**config.mk**
```make
export PLATFORM = ihp-sg13g2
export DESIGN_NAME = regfile_bypass
export DESIGN_NICKNAME = d
export VERILOG_FILES = /design/src/rtl/regfile_pkg.sv /design/src/rtl/regfile_read_mux.sv /design/src/rtl/regfile_bypass.sv
export SDC_FILE = /design/constraint.sdc
export NUM_CORES = 2
export LEC_CHECK = 0
export ABC_AREA = 1
export BUFFER_PORTS_ARGS = -buffer_cell sg13g2_buf_2
export CORE_ASPECT_RATIO = 1.4
export CORE_UTILIZATION = 68
export DETAILED_ROUTE_END_ITERATION = 10
export PLACE_DENSITY = 0.87
export SYNTH_ARGS = -nofsm -noshare
export SYNTH_HDL_FRONTEND = slang
export SYNTH_SLANG_ARGS = --single-unit
export TNS_END_PERCENT = 20
```
**constraint.sdc**
```tcl
create_clock -name clk -period 3.95 [get_ports clk]
set_clock_uncertainty 0.15 [all_clocks]
set_input_delay 0.5925 -clock clk [delete_from_list [all_inputs] [get_ports clk]]
set_output_delay 0.5925 -clock clk [all_outputs]
set_load 0.05 [all_outputs]
```
**src/rtl/regfile_pkg.sv**
```systemverilog
// Shared constants and types for the ID-stage register file.
// Also provides the 4:1 cell used to build the read-port mux trees.
package regfile_pkg;

   localparam int DATA_W   = 64;
   localparam int ADDR_W   = 5;
   localparam int ZERO_REG = 31;
   localparam int DEPTH    = 2 ** ADDR_W;

   typedef logic [ADDR_W-1:0] reg_idx_t;
   typedef logic [DATA_W-1:0] word_t;

   function automatic word_t mux4(input word_t a, input word_t b,
                                  input word_t c, input word_t d,
                                  input logic [1:0] sel);
      word_t result;
      case (sel)
         2'd0:    result = a;
         2'd1:    result = b;
         2'd2:    result = c;
         default: result = d;
      endcase
      return result;
   endfunction

endpackage

```
**src/rtl/regfile_read_mux.sv**
```systemverilog
// One stateless 32:1 read port: 4:1 tree, 4:1 tree, final 2:1,
// then the outer XZR / write-bypass override.
module regfile_read_mux
   import regfile_pkg::*;
(
   input  reg_idx_t            i_sel,
   input  word_t [DEPTH-1:0]   i_words,
   input  logic                i_bypass,
   input  word_t               i_bypassData,
   output word_t               o_data
);

   word_t [7:0] w_level1;
   word_t [1:0] w_level2;
   word_t       w_treeOut;

   always_comb begin
      for (int g = 0; g < 8; g++) begin
         w_level1[g] = mux4(i_words[4*g], i_words[4*g+1],
                            i_words[4*g+2], i_words[4*g+3], i_sel[1:0]);
      end
      for (int g = 0; g < 2; g++) begin
         w_level2[g] = mux4(w_level1[4*g], w_level1[4*g+1],
                            w_level1[4*g+2], w_level1[4*g+3], i_sel[3:2]);
      end
      w_treeOut = i_sel[4] ? w_level2[1] : w_level2[0];
   end

   // XZR takes priority over bypass so a write aimed at X31 can never leak out.
   always_comb begin
      if (i_sel == reg_idx_t'(ZERO_REG)) begin
         o_data = '0;
      end else if (i_bypass) begin
         o_data = i_bypassData;
      end else begin
         o_data = w_treeOut;
      end
   end

endmodule

```
**src/rtl/regfile_bypass.sv**
```systemverilog
// 32 x 64 ARMv8 register file with one WB write port, two async read
// ports, write-first bypass and a hardwired-zero X31.
module regfile_bypass
   import regfile_pkg::*;
(
   input  logic     clk,
   input  logic     reset_n,
   input  logic     RegWrite,
   input  reg_idx_t WriteRegister,
   input  word_t    WriteData,
   input  reg_idx_t ReadRegister1,
   input  reg_idx_t ReadRegister2,
   output word_t    ReadData1,
   output word_t    ReadData2
);

   word_t              r_mem [ZERO_REG];
   logic [ZERO_REG-1:0] w_writeEn;
   word_t [DEPTH-1:0]   w_words;
   logic               w_writeValid;
   logic               w_bypass1;
   logic               w_bypass2;

   // Decoder output for X31 is never built: there is no storage behind it.
   always_comb begin
      for (int i = 0; i < ZERO_REG; i++) begin
         w_writeEn[i] = RegWrite && (WriteRegister == reg_idx_t'(i));
      end
   end

   always_ff @(posedge clk) begin
      if (!reset_n) begin
         for (int i = 0; i < ZERO_REG; i++) begin
            r_mem[i] <= '0;
         end
      end else begin
         for (int i = 0; i < ZERO_REG; i++) begin
            if (w_writeEn[i]) begin
               r_mem[i] <= WriteData;
            end
         end
      end
   end

   always_comb begin
      for (int i = 0; i < ZERO_REG; i++) begin
         w_words[i] = r_mem[i];
      end
      w_words[ZERO_REG] = '0;
   end

   // Bypass is suppressed during reset because that cycle's write is dropped.
   assign w_writeValid = reset_n && RegWrite && (WriteRegister != reg_idx_t'(ZERO_REG));
   assign w_bypass1    = w_writeValid && (WriteRegister == ReadRegister1);
   assign w_bypass2    = w_writeValid && (WriteRegister == ReadRegister2);

   regfile_read_mux u_readMux1 (
      .i_sel        (ReadRegister1),
      .i_words      (w_words),
      .i_bypass     (w_bypass1),
      .i_bypassData (WriteData),
      .o_data       (ReadData1)
   );

   regfile_read_mux u_readMux2 (
      .i_sel        (ReadRegister2),
      .i_words      (w_words),
      .i_bypass     (w_bypass2),
      .i_bypassData (WriteData),
      .o_data       (ReadData2)
   );

endmodule
```
-- After elaboration in Yosys (flattened, before gate mapping)
Memories as Yosys holds them, arrays and structs flattened.
Cells that the tools add are included.
- memory bits (read-only): 0
- memories kept: 1
- bits in writable memories: 1984
- output and inout bits: 128
- flip-flop bits (word level): 0
- word-level logic and storage cells: 266
- latch bits: 0
- equal/unequal tests: 43
- shift operators: 0
- reduce and logical (&&, ||, !) cells: 40
- divide/modulo/power cells: 0
- multiplexer cells: 151
- $mul: 0
- add/subtract/negate cells: 0
- $lt $le $gt $ge: 0
- bitwise operators: 31
- memory list (name ; words ; width ; read ports ; clocked after Yosys merged registers in ; write ports ; line ; text):
    r_mem ; 31 ; 64 ; 31 ; 0 ; 31 ; regfile_bypass.sv:17 ; word_t r_mem [ZERO_REG];
- operators by type and width (operator ; count):
    $pmux 64 s3 ; 20
    $mux 64 ; 37
    $mux 1 ; 94
    $eq 5x5->1 const B ; 17
    $eq 5x4->1 const B ; 8
    $logic_and 1x1->1 ; 35
    $or 1x1->1 ; 31
    $eq 5x3->1 const B ; 4
    $eq 5x2->1 const B ; 2
    $eq 5x5->1 ; 2
    $eq 2x1->1 const B ; 4
    $eq 2x2->1 const B ; 4
    $logic_not 2->1 ; 4
    $eq 5x1->1 const B ; 1
    $logic_not 5->1 ; 1
    $ne 5x5->1 const B ; 1

-- Depth between registers and ports, before layout
- depth in word-level cells: 6
- gate-level depth with buffers: 15
- depth with buffers taken out: 10

-- By module
A second synthesis with hierarchy kept.
- cells, all modules: 18394
- area, all modules: 267212.1 sq um
- modules (own cells, without submodules) (module ; area an instance (sq um) ; times used ; cells an instance ; seq. area each (sq um)):
    regfile_bypass ; 178513.4 ; 1 ; 9044 ; 97193.8
    regfile_read_mux ; 44349.4 ; 2 ; 4675 ; 0.0

-- Worst setup path before layout
No wires, ideal clock.
- path type: input -> output
- start: in ReadRegister1[0]
- end: out ReadData1[1]
- data required time: 3.207 ns
- path buffers: 6
- stages: 14
- path slack: 1.564 ns
- data arrival time: 1.644 ns
- cell sequence: buf_16 -> inv_8 -> buf_16 -> nor2_2 -> buf_8 -> buf_16 -> buf_16 -> buf_16 -> a22oi_1 -> nand2_1 -> nand2_2 -> nand3_1 -> nand3_1 -> nand2_1
- cells in the longest elaborated chain, start to end: 6
- elaborated cells between the ends (all ways): 19
- RTL lines (what ; line ; text):
    start: declaration ; regfile_bypass.sv:11 ; input reg_idx_t ReadRegister1,
    $eq 2x2->1 (tied with other cells) ; regfile_pkg.sv:17 ; case (sel)
    $pmux 64 s3 (2 in series) ; regfile_pkg.sv:17 ;
    $mux 64 ; regfile_read_mux.sv:26 ; w_treeOut = i_sel[4] ? w_level2[1] : w_level2[0];
    $mux 64 ; regfile_read_mux.sv:33 ; end else if (i_bypass) begin
    $mux 64 (*) ; regfile_read_mux.sv:31 ; if (i_sel == reg_idx_t'(ZERO_REG)) begin
    end: declaration ; regfile_bypass.sv:13 ; output word_t ReadData1,
Every way passes the cells marked *; elsewhere a longest branch is shown, timed or not.

-- Worst setup path after layout
- start: in ReadRegister2[0]
- end: out ReadData2[43]
- cells in the longest elaborated chain, start to end: 6
- elaborated cells between the ends (all ways): 19
- RTL lines (what ; line ; text):
    start: declaration ; regfile_bypass.sv:12 ; input reg_idx_t ReadRegister2,
    $eq 2x2->1 (tied with other cells) ; regfile_pkg.sv:17 ;
    $pmux 64 s3 (2 in series) ; regfile_pkg.sv:17 ;
    $mux 64 ; regfile_read_mux.sv:26 ;
    $mux 64 ; regfile_read_mux.sv:33 ;
    $mux 64 (*) ; regfile_read_mux.sv:31 ;
    end: declaration ; regfile_bypass.sv:14 ; output word_t ReadData2
Marked as above.

==> impl_results.md <==
- Status: complete, but fails checks
- Failing checks: fanout limit
- Via/cell ratio: 6.65
- Sw Share: 19.7%
- Die Ht: ~730 um
- R2R depth: 2
- Yosys cell types: 29
- Tap cells: 0
- Root Buffer: buf_16
- Arrival time at the worst endpoint: just under 3000 ps
- Net Sw Power: a little over 0.01 W
- Hold Fails Final Rpt: 0
- Hold/Removal Path Class: register to register
- Min-Delay Endpoint: r_mem[0][986]$_SDFFCE_PN0P_
- Crit-path cells: buf_2 > buf_2 > buf_1 > buf_1 > buf_1 > buf_1 > nand3_1 > nand2_1 > nor2_1 > nor2b_1 > nor2_1 > nand3_1 > nand3_1 > nand2_1 > buf_2
- Tmin final: ~3700 ps
- Synth top area share: a little over two fifths
- Initial antenna violation count: 18
- Seq/Total Area, Yosys: a little over two fifths
- Cell family with most CP delay: buffers and inverters
- Clk pwr share: ~37%
- Post-cts sizing count: 0
- Worst hold path depth: 2
- CTS sink cnt: 1984
- Clock buffer depth: 4
- Layout Nets: around 20000
- DIE WIDTH: ~530 um
- Layout Utilization: 73.9%
- Core footprint: 339000 um^2
- R2R Setup Slk: 3190 ps
- RSZ-0062 raised after global routing: no
- Share of layout cells above drive strength 1: about 7.6%
- Worst Setup End Kind: primary output
- Hold_sp: r_mem[0][986]$_SDFFCE_PN0P_
- Critical Path Max Stage Delay: approximately 340 ps
- Critical path buffers and inverters: 7
- Max-fanout violation count: 3
- Critical-path top delay cell: buf_1
- Final antenna-violating net count: 0
- CTS Hold Buffers Added: 0
- RePlAce Congestion: around 0.59
- Slew Limit Fails: 0
- Total die area: about 380000 um^2
- Dpl hpwl: 522000 um
- Reg2reg end: r_mem[0][123]$_SDFFCE_PN0P_
- Largest regs: r_mem: 1984 flops
- Core Rows: between 150 and 200
- Tot GR Track Use: between 20 and 25%
- Synthesized flop and latch total: ~2000
- P_leak: between 6000 and 7000 nW
- Synthesized cell area: 231000 um^2
- Setup ws final: ~270 ps
- Worst-Margin Slew: ~900 ps
- Sum Neg Setup Slack: 0 ps
- Starting density of the core: roughly two thirds
- Rel. slew slack: between 60 and 70%
- Syn. warnings: 2
- Wire length per cell: 34.9 um
- Leading area contributor after synthesis: dfrbpq_1
- Starting DRT DRC Count: ~16000
- Global-route wire length before repair: roughly 970000 um
- WS Path Type: primary input to primary output
- Worst slack, placed: ~350 ps
- Overall via count from detail_route: between 100k and 150k
- CP max FO: 8
- Startpoint Class: primary input
- Largest net degree at the start of global routing: 17
- Max H-tree Level: 6
- Post-CTS setup buffer count: 0
- Fmax: around 270 MHz
- Data required time of the worst path: 3210 ps
- Max reg flops: 1984
- Area grow syn2layout: 8.25%
- Syn Inst Count: ~16000
- Final WL: between 600000 and 700000 um
- # port buffers: 209
- Most frequent CP cell: buf_1
- Vias in the first global route: around 120k
- Router iterations before antenna repair: 5
- Pint: around 0.042 W
- Flop pwr share: ~55%
- Start point of the critical path: ReadRegister2[0]
- Post-DP Area: between 200000 and 250000 um^2
- Clock-pin transition on the worst setup and hold timing paths: about 20 ps
- Filler cells: 15600
- VDD IR-drop max: between 10 and 15 mV
- Reg with most FFs: r_mem
- CTS tree: built
- Number of clock buffers inserted by TritonCTS: ~330
- Final instance area: between 200000 and 300000 um^2
- Remaining DRCs: 0
- Max Cap Violations: 0
- Clk Latency, worst-skew pair: 460 ps
- Top Ports: between 200 and 250
- Comb pwr share: 8.3%
- Final period util: between 90% and 100%
- Final setup fails: 0
- Hold_ws: roughly 150 ps
- Top cells by area, synth: dfrbpq_1, nand2_1, o21ai_1
- Total global routing overflow: 0
- R2R Path Start: r_mem[0][123]$_SDFFCE_PN0P_
- Power per cell area: around 210 nW/um^2
- Syn Area/Cell: about 14 um^2
[synth_stat cells, drive strengths merged]
cell / number
a21o: 6
a21oi: 140
a22oi: 133
and3: 1
buf: 1440
dfrbpq: 1984
inv: 597
nand2: 6126
nand2b: 6
nand3: 1457
nor2: 1704
nor2b: 498
nor3: 1
nor4: 1
o21ai: 2376
tiehi: 1
xnor2: 4
xor2: 6
[worst min-delay path, stage by stage, from the launching register on]
cell	delay, ps
dfrbpq_1	180
nand2_1	40
o21ai_1	40
[layout make-up]
type                    instances  area (um^2)  share of cell area [%]
diodes                         19          103                  0.0413
multi-input cells           12500       101000                    40.5
repair buffers               2298        18800                    7.50
tie cells                    1984        14400                    5.75
clock buffers                 337        15300                    6.10
flip-flops and latches       1984        97200                    38.8
inverters                     597         3350                    1.34
[stage by stage]
| stage | total power [W] | std cells |
|---|---|---|
| after floorplan | 0.0318 | 18500 |
| after global placement | 0.0326 | 19300 |
| after detailed placement | 0.0327 | 19300 |
| after CTS | 0.0513 | 19700 |
| after global routing | 0.0525 | 19700 |
| final | 0.0518 | 19700 |
[worst max path at each step]
stage,endpoint,depth (start not counted)
floorplan,ReadData1[1],14
global placement,ReadData2[47],15
detailed placement,ReadData2[43],16
CTS,ReadData2[43],15
global route,ReadData2[43],15
finish,ReadData2[43],15
[routing by layer]
metal   track usage (%)  up-vias  routed length [um]
Metal5             1.21        -               13900
Metal4             7.87      806              132000
Metal3             31.6    12800              269000
Metal2             51.0    58700              272000
Metal1                -    58500                   -
[cell families (layout without fill, tap and decap cells)]
| family | Yosys count | in the layout | synth area share, % |
|---|---|---|---|
| compound gates | 2655 | 2655 | 10.6 |
| xor+xnor | 10 | 10 | 0.0627 |
| buf+inv | 2037 | 3232 | 14.2 |
| flops | 1984 | 1984 | 42.0 |
| other cells | 1 | 2003 | 0.00314 |
| simple gates | 9794 | 9794 | 33.1 |
[power by group through the flow]
stage          sequential, W  combinational (W)  clock (W)
2_1_floorplan         0.0285            0.00328          0
4_1_cts               0.0285            0.00409     0.0187
3_5_place_dp          0.0287            0.00404          0
5_1_grt               0.0285            0.00455     0.0195
6_report              0.0285            0.00429     0.0190
3_3_place_gp          0.0287            0.00398          0
[cells in the final DEF, fill, tap and decap left out, types with 3 or more instances in the layout]
cell type	instances
nand2_2	380
a22oi_1	133
nor2_1	1553
tiehi	1984
buf_16	337
inv_1	578
buf_4	64
nor2_2	151
xnor2_1	4
xor2_1	6
inv_8	3
o21ai_1	2376
nor2b_2	12
nand2b_1	6
inv_4	8
buf_8	53
inv_2	8
buf_2	430
dfrbpq_1	1984
a21o_1	6
nand2_1	5746
antennanp	19
nand3_1	1457
a21oi_1	91
a21oi_2	49
nor2b_1	486
buf_1	1751
Note: power is estimated with default switching activity, not from simulation.
